**src/rtl/regfile_wb_arbiter_if.sv**
```systemverilog
// Bundle of the writer handshakes, decode issue/scoreboard view and the
// register-file write port for regfile_wb_arbiter.
interface regfile_wb_arbiter_if #(
  parameter int unsigned XLEN = 32
);
  logic            a_valid;
  logic [4:0]      a_addr;
  logic [XLEN-1:0] a_data;
  logic            a_ready;

  logic            b_valid;
  logic [4:0]      b_addr;
  logic [XLEN-1:0] b_data;
  logic            b_ready;

  logic            issue_valid;
  logic [4:0]      issue_addr;
  logic [31:0]     busy;

  logic            rf_we;
  logic [4:0]      rf_waddr;
  logic [XLEN-1:0] rf_wdata;
  logic            starve_flag;

  // Requester side: writers, decode and the register file.
  modport master (
    output a_valid, a_addr, a_data, b_valid, b_addr, b_data, issue_valid, issue_addr,
    input  a_ready, b_ready, busy, rf_we, rf_waddr, rf_wdata, starve_flag
  );

  // Arbiter side.
  modport slave (
    input  a_valid, a_addr, a_data, b_valid, b_addr, b_data, issue_valid, issue_addr,
    output a_ready, b_ready, busy, rf_we, rf_waddr, rf_wdata, starve_flag
  );
endinterface

```
**src/rtl/regfile_wb_arbiter.sv**
```systemverilog
// Register-file write-port arbiter: in-order writeback (A) has priority, the
// long-latency unit (B) is force-granted after MAX_WAIT refused cycles. A
// scoreboard tracks destinations of B operations still in flight.
module regfile_wb_arbiter #(
  parameter int unsigned XLEN     = 32,
  parameter int unsigned MAX_WAIT = 4
) (
  input  logic                 clk,
  input  logic                 rst_n,
  regfile_wb_arbiter_if.slave  bus
);

  typedef enum logic [0:0] {StAPri, StBForce} state_e;

  localparam logic [3:0] MaxWait = 4'(MAX_WAIT);

  state_e          state_q;
  logic [3:0]      wait_cnt_q;
  logic [3:0]      wait_inc;
  logic            starve_q;
  logic            a_ready;
  logic            b_ready;
  logic            a_xfer;
  logic            b_xfer;
  logic            rf_we_q;
  logic [4:0]      rf_waddr_q;
  logic [XLEN-1:0] rf_wdata_q;
  logic [31:0]     busy_d;
  logic [31:0]     busy_q;

  // Grants depend only on state and valids, never on payload.
  always_comb begin
    a_ready = 1'b0;
    b_ready = 1'b0;
    unique case (state_q)
      StAPri: begin
        a_ready = bus.a_valid;
        b_ready = bus.b_valid && !bus.a_valid;
      end
      StBForce: begin
        b_ready = bus.b_valid;
      end
      default: ;
    endcase
  end

  assign a_xfer   = bus.a_valid && a_ready;
  assign b_xfer   = bus.b_valid && b_ready;
  assign wait_inc = (wait_cnt_q == 4'hf) ? 4'hf : wait_cnt_q + 4'd1;

  // Starvation FSM; starve_flag is registered alongside the state.
  always_ff @(posedge clk or negedge rst_n) begin
    if (!rst_n) begin
      state_q    <= StAPri;
      wait_cnt_q <= 4'd0;
      starve_q   <= 1'b0;
    end else begin
      unique case (state_q)
        StAPri: begin
          if (bus.b_valid && !b_ready) begin
            wait_cnt_q <= wait_inc;
            if (wait_inc == MaxWait) begin
              state_q  <= StBForce;
              starve_q <= 1'b1;
            end
          end else begin
            wait_cnt_q <= 4'd0;
          end
        end
        StBForce: begin
          // Leave on the forced transfer, or if B withdraws its request.
          if (b_xfer || !bus.b_valid) begin
            state_q    <= StAPri;
            wait_cnt_q <= 4'd0;
            starve_q   <= 1'b0;
          end
        end
        default: begin
          state_q    <= StAPri;
          wait_cnt_q <= 4'd0;
          starve_q   <= 1'b0;
        end
      endcase
    end
  end

  // Register the winning write; x0 is accepted but never enabled.
  always_ff @(posedge clk or negedge rst_n) begin
    if (!rst_n) begin
      rf_we_q    <= 1'b0;
      rf_waddr_q <= 5'd0;
      rf_wdata_q <= '0;
    end else if (a_xfer) begin
      rf_we_q    <= (bus.a_addr != 5'd0);
      rf_waddr_q <= bus.a_addr;
      rf_wdata_q <= bus.a_data;
    end else if (b_xfer) begin
      rf_we_q    <= (bus.b_addr != 5'd0);
      rf_waddr_q <= bus.b_addr;
      rf_wdata_q <= bus.b_data;
    end else begin
      rf_we_q    <= 1'b0;
    end
  end

  // Scoreboard next state: clear on B return, then set on issue so set wins.
  always_comb begin
    busy_d = busy_q;
    if (b_xfer) begin
      busy_d[bus.b_addr] = 1'b0;
    end
    if (bus.issue_valid) begin
      busy_d[bus.issue_addr] = 1'b1;
    end
    busy_d[0] = 1'b0;
  end

  // Scoreboard register.
  always_ff @(posedge clk or negedge rst_n) begin
    if (!rst_n) begin
      busy_q <= 32'd0;
    end else begin
      busy_q <= busy_d;
    end
  end

  assign bus.a_ready     = a_ready;
  assign bus.b_ready     = b_ready;
  assign bus.busy        = busy_q;
  assign bus.rf_we       = rf_we_q;
  assign bus.rf_waddr    = rf_waddr_q;
  assign bus.rf_wdata    = rf_wdata_q;
  assign bus.starve_flag = starve_q;

endmodule

```
**src/flat_wrapper.sv**
```systemverilog
// flat-port wrapper written by rule: the top's interface ports become plain ports
module regfile_wb_arbiter_flat 
#(
  parameter int unsigned XLEN     = 32,
  parameter int unsigned MAX_WAIT = 4
)
  (clk, rst_n, bus_a_valid, bus_a_addr, bus_a_data, bus_b_valid, bus_b_addr, bus_b_data, bus_issue_valid, bus_issue_addr, bus_a_ready, bus_b_ready, bus_busy, bus_rf_we, bus_rf_waddr, bus_rf_wdata, bus_starve_flag);
  regfile_wb_arbiter_if #(.XLEN(XLEN)) bus_i ();
  input  logic clk;
  input  logic rst_n;
  input wire logic [$bits(bus_i.a_valid)-1:0] bus_a_valid;
  input wire logic [$bits(bus_i.a_addr)-1:0] bus_a_addr;
  input wire logic [$bits(bus_i.a_data)-1:0] bus_a_data;
  input wire logic [$bits(bus_i.b_valid)-1:0] bus_b_valid;
  input wire logic [$bits(bus_i.b_addr)-1:0] bus_b_addr;
  input wire logic [$bits(bus_i.b_data)-1:0] bus_b_data;
  input wire logic [$bits(bus_i.issue_valid)-1:0] bus_issue_valid;
  input wire logic [$bits(bus_i.issue_addr)-1:0] bus_issue_addr;
  output wire logic [$bits(bus_i.a_ready)-1:0] bus_a_ready;
  output wire logic [$bits(bus_i.b_ready)-1:0] bus_b_ready;
  output wire logic [$bits(bus_i.busy)-1:0] bus_busy;
  output wire logic [$bits(bus_i.rf_we)-1:0] bus_rf_we;
  output wire logic [$bits(bus_i.rf_waddr)-1:0] bus_rf_waddr;
  output wire logic [$bits(bus_i.rf_wdata)-1:0] bus_rf_wdata;
  output wire logic [$bits(bus_i.starve_flag)-1:0] bus_starve_flag;
  assign bus_i.a_valid = bus_a_valid;
  assign bus_i.a_addr = bus_a_addr;
  assign bus_i.a_data = bus_a_data;
  assign bus_i.b_valid = bus_b_valid;
  assign bus_i.b_addr = bus_b_addr;
  assign bus_i.b_data = bus_b_data;
  assign bus_i.issue_valid = bus_issue_valid;
  assign bus_i.issue_addr = bus_issue_addr;
  assign bus_a_ready = bus_i.a_ready;
  assign bus_b_ready = bus_i.b_ready;
  assign bus_busy = bus_i.busy;
  assign bus_rf_we = bus_i.rf_we;
  assign bus_rf_waddr = bus_i.rf_waddr;
  assign bus_rf_wdata = bus_i.rf_wdata;
  assign bus_starve_flag = bus_i.starve_flag;
  regfile_wb_arbiter #(.XLEN(XLEN), .MAX_WAIT(MAX_WAIT)) u_core (.clk(clk), .rst_n(rst_n), .bus(bus_i));
endmodule
```
**config.mk**
```make
export PLATFORM = asap7
export DESIGN_NAME = regfile_wb_arbiter_flat
export DESIGN_NICKNAME = d
export VERILOG_FILES = /design/src/rtl/regfile_wb_arbiter_if.sv /design/src/rtl/regfile_wb_arbiter.sv /design/src/flat_wrapper.sv
export SDC_FILE = /design/constraint.sdc
export NUM_CORES = 1
export LEC_CHECK = 0
export ABC_AREA = 0
export CAP_MARGIN = 20
export CORE_ASPECT_RATIO = 0.75
export CORE_MARGIN = 2
export CORE_UTILIZATION = 55
export CORNER = TC
export DETAILED_ROUTE_END_ITERATION = 7
export DONT_BUFFER_PORTS = 1
export PLACE_DENSITY = 0.73
export SYNTH_ARGS = -nofsm -noshare
export SYNTH_HDL_FRONTEND = slang
export SYNTH_SLANG_ARGS = --single-unit
```
**constraint.sdc**
```tcl
# times in ps, capacitances in fF
create_clock -name clk -period 285 [get_ports clk]
set_input_delay 0 -clock clk [delete_from_list [all_inputs] [get_ports clk]]
set_output_delay 0 -clock clk [all_outputs]
set_load 10 [all_outputs]
```
==> impl_metrics.yaml, run 1 <==
yosys:
  synth-warning-count: 1
  synth_compound_gate_area_share: 0.2899
  netlist_area_um2: 60.61
  synthXorXnorAreaFrac: 0
  synth_area_leader_cell: "DFFASRHQNx1"
  seq_area_frac_synth: 0.4691
  synthSimpleGateAreaFrac: 0.1381
  ys_types: 34
  synth_comb_area_leader: "compound AO/OA/AOI/OAI gates"
  yosys.area_share.adder: 0
  synthCells: 410
  synth_top_area_frac: 0.4691
  synthTopCellsByArea: "DFFASRHQNx1 47%, AO221x1 13%, OA21x2 6.7%"
  synth_seq_cells: 75
  avgSynthCellArea_um2: 0.1478
cells_and_area:
  antenna_cells: 0
  drive_gt1_frac: 0.4960
  area_delta_synth_final_pct: 42.77
  stdcell_count: 824
  fin_nets: 838
worst_setup_path:
  path_max_fanout: 39
  crit_arrival_ps: 280
  path_delay_family: "simple AND/OR/NAND/NOR gates"
  setup.worst_path.start_class: "flop"
  path_class: "reg -> out"
  worstPathCellList: "NAND2x2 > BUFx4 > AND2x2"
  cpPeakStageDelay_ps: 72
  r2r_setup_slack_ps: 6
  cp_num_buf_inv: 1
  slowest_stage: "DFFASRHQNx1"
  worstSetupEndpointType: "primary output"
  crit_required_ps: 285
clock_tree:
  clk_pin_slew_ps: 25
  cts_tree: "built"
  clockRootBuffer: "BUFx4"
  clock-sinks: 75
  htree_levels: 3
  insertion_delay_ps: 63
  clk_path_buf_depth: 2
  cts_made_buffers: 9
  cts_setup_buffers: 0
die:
  row_count: 33
  fp.coreArea_um2: 107.3
  die_area_um2: 211.0
  die_x_um: 16.12
  fp.dieH_um: 13.09
  num_io_pins: 157
  initial_core_util: 0.5649
power:
  total_leakage_power_nw: 63.01
  ir_drop_v: 0.003492
  pwr_density_cell_nw_per_um2: 8846
timing:
  fin_crit_sh: 0.9836
  finalMaxSlewViolations: 0
  hold-worst-slack_ps: -8.659
  final-setup-viol-count: 0
  relSlewSlack: 0.5515
  period_minus_slack_ps: 280.3
  hold_viol: 18
  max_freq_ghz: 3.567
  worst_slew_pin_slew_ps: 143.5
  setup_ws_ps: 4.660
  finClkSkew_ps: 4.815
routing:
  wirelength_um: 1912
  post_drt_wl_per_cell_um: 2.320
  drtIter0Drc: 293
  viasPerCell: 7.084
  vias: 5837
  drt.antenna.violating_nets: 0
  first_pass_iters: 4
  drc: 0
grt:
  track_usage: 0.09343
  grt_overflow: 0
  grt_max_degree: 76
  grt_pass1_vias: 4590
  grt_first_pass_wirelength_um: 2490
run_status:
  violations: "hold timing"
  status: "finished, violations left"
placed_design:
  portBuffers: 0
  place_inst: 556
  post-dp-hpwl_um: 1172
  pre_cts_ws_ps: 50.63
  finalWeightedCongestion: 0.5740
min_path:
  hp-class: "in -> reg"
run:
  drv_cap: 0
## cell usage in the layout (no fill, tap or decap), types with 2 or more instances in the layout
cell type    synthesis  layout
AO22x1               2       2
AOI21x1              6       6
AO21x1               3       3
OA31x2               7       7
BUFx8                0       3
OA211x2              6       6
INVx1               83      83
OR3x1                6       6
INVx3                1       4
TIEHIx1              1      75
NOR2x1              36      36
OR2x2                6       6
BUFx4                0      10
AND2x2               5       5
AO31x2               5       5
OR5x1                2       2
NAND2x1             11      11
BUFx2               18     251
AND3x1              17      17
OA21x2              40      40
OR4x1                5       5
AO221x1             55      55
DFFASRHQNx1         75      75
AO32x1               3       3
BUFx3                5      32
## registers in the layout, indices dropped and copies added, names as in the netlist
signal                  count
u_core.state_q              1
u_core.bus.busy            31
u_core.bus.rf_wdata        32
u_core.bus.starve_flag      1
u_core.bus.rf_waddr         5
u_core.bus.rf_we            1
u_core.wait_cnt_q           4
## final cells by class
class	count	area, µm²
tie	76	3.324
multi-input combinational	221	25.94
clock buffer	11	1.196
sequential	75	28.43
timing repair buffer	286	21.65
clock inverter	4	0.3062
fill	464	20.76
inverter	85	3.762
tap	66	1.925
## repair_timing
action                                  CTS  global route
hold buffers                            115           138
endpoints found under the hold margin   150            82
endpoints found under the setup margin    0             1
## path summary, 6_finish.rpt
kind / start / endpoint / cells after the start
max in group asynchronous: rst_n / u_core.bus.busy[15]$_DFF_PN0_ / 5
worst min register to register: u_core.bus.busy[3]$_DFF_PN0_ / u_core.bus.busy[3]$_DFF_PN0_ / 2
worst min-delay path: bus_a_data[24] / u_core.bus.rf_wdata[24]$_DFFE_PN0P_ / 4
worst max-delay path: u_core.state_q$_DFF_PN0_ / bus_b_ready / 3
worst max register to register: u_core.state_q$_DFF_PN0_ / u_core.bus.rf_wdata[14]$_DFFE_PN0P_ / 6
min in group asynchronous: rst_n / u_core.bus.busy[14]$_DFF_PN0_ / 5
## synth_stat cells
library cell and number:
AND2x2 5, AND3x1 17, AND4x1 1, AND5x2 1, AO211x2 1, AO21x1 3, AO221x1 55, AO22x1 2
AO22x2 1, AO31x2 5, AO32x1 3, AOI21x1 6, BUFx12f 1, BUFx2 18, BUFx3 5, BUFx4f 2
BUFx6f 1, DFFASRHQNx1 75, INVx1 83, INVx2 1, INVx3 1, NAND2x1 11, NAND2x2 1, NOR2x1 36
OA211x2 6, OA21x2 40, OA31x2 7, OAI21x1 1, OR2x2 6, OR3x1 6, OR4x1 5, OR5x1 2
TIEHIx1 1, TIELOx1 1
## through the flow
step                  util  hold slack, ps  power (mW)  area (µm²)  TNS, ps
floorplan                -          -21.16      0.4765       63.85        0
global placement    0.6176          -18.88      0.4819       66.27        0
detailed placement  0.6176          -18.96      0.4837       66.27        0
CTS                 0.7126          -37.18      0.7196       76.46        0
global route        0.8065          -12.72      0.7858       86.53   -3.218
finish              0.8065          -8.659      0.7655       86.53        0
## worst register-to-register path, delay by kind of cell (launching register included)
family	cells	stage delay, ps
buffers and inverters	4	111
flip-flops	1	70
AO/OA/AOI/OAI	2	80
## cell families (layout without fill, tap and decap cells)
kind of cell	count (synthesis)	after routing
other	2	76
and+or+nand+nor	91	91
AOI/OAI and AO/OA	130	130
buffers and inverters	112	386
DFF	75	75
## metal layers
metal  GRT usage  wire [µm]  vias up
M7             0          0        -
M6             0          0        0
M5       0.03768        109        0
M4       0.05190        295      128
M3        0.1817        940      640
M2        0.1890        568     3027
M1             -          -     2042
## where the power goes
part | internal (mW) | switching, mW | leakage [nW] | total [mW]
clock network | 0.0808 | 0.109 | 1.78 | 0.190
registers | 0.281 | 0.0141 | 14.1 | 0.295
logic | 0.109 | 0.172 | 47.1 | 0.281
Note: power is estimated with default switching activity, not from simulation.
==> inputs of run 2 (changes only) <==
--- a/config.mk
+++ b/config.mk
@@ -13,2 +13,3 @@
 export CORNER = TC
+export CTS_CLUSTER_SIZE = 25
 export DETAILED_ROUTE_END_ITERATION = 7
==> constraint.sdc (replaced) <==
# times in ps, capacitances in fF
create_clock -name clk -period 285 [get_ports clk]
set_input_delay 57 -clock clk [delete_from_list [all_inputs] [get_ports clk]]
set_output_delay 57 -clock clk [all_outputs]
set_load 10 [all_outputs]
==> run 2 against run 1 <==
Compared with the run above:
- the run now ends clean
- register-to-register slack better by 36 ps
- setup slack better by 9.0 ps
- hold slack better by 15 ps
- clock-buffer cell count up 2
- clock power up 7%
- routed wire length down 17%
==> impl_metrics.yaml, run 2 (synthesis results as in run 1) <==
worst_setup_path:
  r2r_setup_slack_ps: 42
  slowest_stage: "DFFASRHQNx1"
  worstRegToRegCells: 5
  setup.worst_path.start_class: "flop"
  cp_num_buf_inv: 2
  critical_path.endpoint: "bus_a_ready"
  cpPeakStageDelay_ps: 71
  r2r_start: "u_core.state_q$_DFF_PN0_"
  path_max_fanout: 11
  rr_endpoint: "u_core.bus.rf_waddr[3]$_DFFE_PN0P_"
  cp.depth: 3
  path_delay_family: "flip-flops"
  worstPathCellList: "NAND2x2 > INVx4 > BUFx6f"
  crit_path_start: "u_core.state_q$_DFF_PN0_"
  crit_required_ps: 228
  worstSetupEndpointType: "primary output"
  path_class: "reg -> out"
  crit_arrival_ps: 214
routing:
  drtIter0Drc: 199
  post_drt_wl_per_cell_um: 2.678
  viasPerCell: 7.639
  vias: 4553
  wirelength_um: 1596
  first_pass_iters: 4
  drc: 0
  drt.antenna.violating_nets: 0
grt:
  track_usage: 0.08993
  grt_first_pass_wirelength_um: 2364
  grt_overflow: 0
  grt_max_degree: 76
  grt_pass1_vias: 4079
min_path:
  worstHoldStart: "bus_a_valid"
  hp-class: "in -> reg"
power:
  ir_drop_v: 0.002832
  total_power_uw: 687.9
  pwr_density_cell_nw_per_um2: 9879
  total_leakage_power_nw: 43.72
cells_and_area:
  area_delta_synth_final_pct: 14.89
  largest_register_ffs: 32
  drive_gt1_frac: 0.2792
  antenna_cells: 0
  nFillCells: 560
  fin_nets: 609
  final_common_cell: "INVx1"
  final_cell_mix: "83 x INVx1, 75 x DFFASRHQNx1, 75 x TIEHIx1"
timing:
  worst_slew_pin_slew_ps: 192.8
  rsz0062_at_grt: "no"
  final-setup-viol-count: 0
  relSlewSlack: 0.3975
  finalMaxSlewViolations: 0
  max_freq_ghz: 3.686
  hold_viol: 0
  period_minus_slack_ps: 271.3
  finClkSkew_ps: 4.019
  fin_crit_sh: 0.9520
  timing.setup.tns_ps: 0
die:
  fp.dieH_um: 13.09
  fp.coreArea_um2: 107.3
  row_count: 33
  num_io_pins: 157
  die_area_um2: 211.0
  die_x_um: 16.12
  initial_core_util: 0.5649
run_status:
  status: "complete, no violations"
clock_tree:
  cts_tree: "built"
  cts_made_buffers: 9
  htree_levels: 3
  clockRootBuffer: "BUFx4"
  insertion_delay_ps: 64
  clk_pin_slew_ps: 24
  clk_path_buf_depth: 2
  clock-sinks: 75
placed_design:
  portBuffers: 0
  post-dp-hpwl_um: 1158
  finalWeightedCongestion: 0.5808
run:
  drv_cap: 0
-- run 2: routing by layer --
metal,vias up,wire [µm],track usage
M7,-,0,0
M6,0,0,0
M4,100,247,0.05263
M3,460,700,0.1623
M2,2408,515,0.1884
M5,0,133,0.04244
M1,1585,-,-
-- run 2: timing repair --
action                     4_1_cts  5_1_grt
pin swaps                        1        1
setup buffers                    2        0
setup endpoints to repair        2        1
hold endpoints to repair       109       10
hold buffers                    35        6
-- run 2: report_power, final --
group | internal [mW] | total [mW] | switching, mW
Sequential | 0.281 | 0.294 | 0.0134
Combinational | 0.0521 | 0.191 | 0.139
Clock | 0.0948 | 0.203 | 0.108
-- run 2: worst min-delay path by stage --
stage	endpoint	slack [ps]	cells past startpoint
after floorplan	u_core.bus.busy[10]$_DFF_PN0_	36	0
after global placement	u_core.bus.busy[7]$_DFF_PN0_	38	0
after detailed placement	u_core.bus.busy[15]$_DFF_PN0_	38	0
after CTS	u_core.bus.rf_wdata[29]$_DFFE_PN0P_	0.5	2
after global routing	u_core.bus.rf_wdata[31]$_DFFE_PN0P_	0.8	2
final	u_core.bus.rf_wdata[9]$_DFFE_PN0P_	6	2
-- run 2: area by class of cell --
type / count / area, µm² / area share
tie cells: 76 / 3.324 / 0.04774
multi-input cells: 221 / 25.94 / 0.3725
inverters: 85 / 3.776 / 0.05423
well taps: 66 / 1.925 / 0.02764
flip-flops and latches: 75 / 28.43 / 0.4083
clock inverters: 3 / 0.2479 / 0.003559
clock buffers: 13 / 1.443 / 0.02073
repair buffers: 57 / 4.549 / 0.06533
-- run 2: stage by stage --
stage	std cells	util	hold WS [ps]	area, µm²	setup WS (ps)
final	596	0.6490	5.935	69.63	13.69
after global routing	596	0.6490	0.7987	69.63	3.546
after CTS	590	0.6442	0.4574	69.12	3.535
after detailed placement	537	0.6021	38.22	64.60	38.71
after global placement	537	0.6021	38.31	64.60	42.80
after floorplan	484	-	35.84	63.85	14.73
==> inputs of run 3 (changes only) <==
--- a/config.mk
+++ b/config.mk
@@ -9,3 +9,2 @@
 export CAP_MARGIN = 20
-export CORE_ASPECT_RATIO = 0.75
 export CORE_MARGIN = 2
==> constraint.sdc (replaced) <==
# times in ps, capacitances in fF
create_clock -name clk -period 285 [get_ports clk]
set_input_delay 28.5 -clock clk [delete_from_list [all_inputs] [get_ports clk]]
set_output_delay 28.5 -clock clk [all_outputs]
set_load 10 [all_outputs]
==> run 3 against run 2 <==
Compared with the run above:
- clock power is essentially flat
- critical path depth grew 3
- via count grew 19%
- die area shrank 0.42%
- setup slack lost 7.5 ps
- critical path type is now reg -> reg
- hold slack lost 2.0 ps
- highest routed layer unchanged
- largest power group unchanged
- final cell count grew 28%
- largest cell class unchanged
- first-iteration DRC count grew 30%
- routed wire length grew 15%
==> impl_metrics.yaml, run 3 (synthesis results as in run 1) <==
worst_setup_path:
  setup.worst_path.start_class: "flop"
  path_max_fanout: 38
  crit_required_ps: 334
  rr_endpoint: "u_core.bus.rf_wdata[27]$_DFFE_PN0P_"
  r2r_setup_slack_ps: 6
  crit_arrival_ps: 328
  path_class: "reg -> reg"
  worstRegToRegCells: 6
  worstSetupEndpointType: "flop"
  r2r_start: "u_core.state_q$_DFF_PN0_"
cells_and_area:
  final_common_cell: "BUFx2"
  drive_gt1_frac: 0.4431
  final_cell_mix: "191 x BUFx2, 83 x INVx1, 75 x DFFASRHQNx1, 75 x TIEHIx1, 55 x AO221x1"
  nFillCells: 468
  stdcell_count: 762
  largest_register_ffs: 32
  antenna_cells: 0
  area_delta_synth_final_pct: 34.76
  final_util: 0.7638
  fin_nets: 765
routing:
  drtIter0Drc: 258
  drt.antenna.violating_nets: 0
  wirelength_um: 1831
  vias: 5438
  first_pass_iters: 4
  viasPerCell: 7.136
  drc: 0
  post_drt_wl_per_cell_um: 2.403
grt:
  grt_first_pass_wirelength_um: 2511
  grt_max_degree: 76
  grt_overflow: 0
  track_usage: 0.09311
  grt_pass1_vias: 4693
timing:
  period_minus_slack_ps: 278.8
  final-setup-viol-count: 0
  worst_slew_pin_slew_ps: 131.6
  relSlewSlack: 0.5889
  max_freq_ghz: 3.587
  finalMaxSlewViolations: 0
  fin_crit_sh: 0.9783
  hold_viol: 0
  hold-worst-slack_ps: 3.934
  finClkSkew_ps: 5.745
placed_design:
  finalWeightedCongestion: 0.5497
  portBuffers: 0
  place_inst: 564
  post-dp-hpwl_um: 1136
min_path:
  holdPathStages: 3
  hp-class: "in -> reg"
  worstHoldStart: "bus_issue_addr[0]"
  holdPathEnd: "u_core.bus.busy[12]$_DFF_PN0_"
run_status:
  status: "complete, no violations"
die:
  row_count: 38
  die_x_um: 14.50
  initial_core_util: 0.5668
  fp.dieH_um: 14.50
  die_area_um2: 210.2
  num_io_pins: 157
  fp.coreArea_um2: 106.9
clock_tree:
  clk_pin_slew_ps: 34
  clk_path_buf_depth: 2
  clock-sinks: 75
  cts_tree: "built"
  clockRootBuffer: "BUFx2"
  cts_made_buffers: 9
  insertion_delay_ps: 64
  htree_levels: 3
power:
  total_power_uw: 744.3
  pwr_density_cell_nw_per_um2: 9113
  total_leakage_power_nw: 57.25
  ir_drop_v: 0.004131
run:
  drv_cap: 0
run 3: cell count changes in the layout (fill, tap and decap cells not counted):
cell / previous run / this run
BUFx2: 42 / 191
BUFx8: 2 / 6
BUFx3: 15 / 30
BUFx4: 9 / 0
INVx4: 1 / 0
AND2x4: 0 / 1
AND2x2: 5 / 4
INVx3: 2 / 1
INVx5: 1 / 0
run 3: routing by layer:
metal  global-route usage  wire, µm  share of wire  vias up
M3                 0.1910       906           0.49      533
M1                      -         -              -     1897
M5                0.04854       127          0.069        0
M4                0.04053       253           0.14      121
M2                 0.1765       543           0.30     2887
M7                      0         0              0        -
M6                      0         0              0        0
run 3: repair_timing:
item / CTS / global route
endpoints found under the hold margin: 148 / 38
setup buffers: 0 / 0
hold buffers: 117 / 65
setup endpoints to repair: 1 / 0
run 3: critical path: stages (launching register included):
cell         delay, ps
DFFASRHQNx1         73
BUFx3               55
AO221x1             50
BUFx2               20
OA21x2              21
BUFx2               18
BUFx2               17
run 3: stage by stage:
| step | area (µm²) | setup slack [ps] | setup TNS, ps |
|---|---|---|---|
| 6_report | 81.68 | 6.193 | 0 |
| 5_1_grt | 81.68 | -1.310 | -2.219 |
| 2_1_floorplan | 63.85 | 43.23 | 0 |
| 4_1_cts | 76.94 | 9.796 | 0 |
| 3_5_place_dp | 66.38 | 49.36 | 0 |
| 3_3_place_gp | 66.38 | 49.62 | 0 |
run 3: cell type report:
type	instances	area, µm²	share of cell area
Timing Repair Buffer	213	16.24	0.1989
Tie cell	76	3.324	0.04070
Multi-Input combinational cell	221	26.00	0.3183
Sequential cell	75	28.43	0.3481
Clock buffer	16	1.706	0.02089
Inverter	85	3.762	0.04605
Tap cell	76	2.216	0.02713
run 3: power breakdown:
group	total, mW	internal, mW	switching, mW
clock	0.201	0.0996	0.102
sequential	0.294	0.280	0.0139
combinational	0.249	0.0903	0.159
total	0.744	0.470	0.275
run 3: how the worst max path moves through the flow:
stage                                                to  cells after the start  slack [ps]                      from
floorplan                                   bus_b_ready                      4          43  u_core.state_q$_DFF_PN0_
global placement                            bus_b_ready                      3          50  u_core.state_q$_DFF_PN0_
detailed placement                          bus_b_ready                      3          49  u_core.state_q$_DFF_PN0_
CTS                                         bus_b_ready                      3          10  u_core.state_q$_DFF_PN0_
global route                                bus_b_ready                      3          -1  u_core.state_q$_DFF_PN0_
finish              u_core.bus.rf_wdata[27]$_DFFE_PN0P_                      6           6  u_core.state_q$_DFF_PN0_
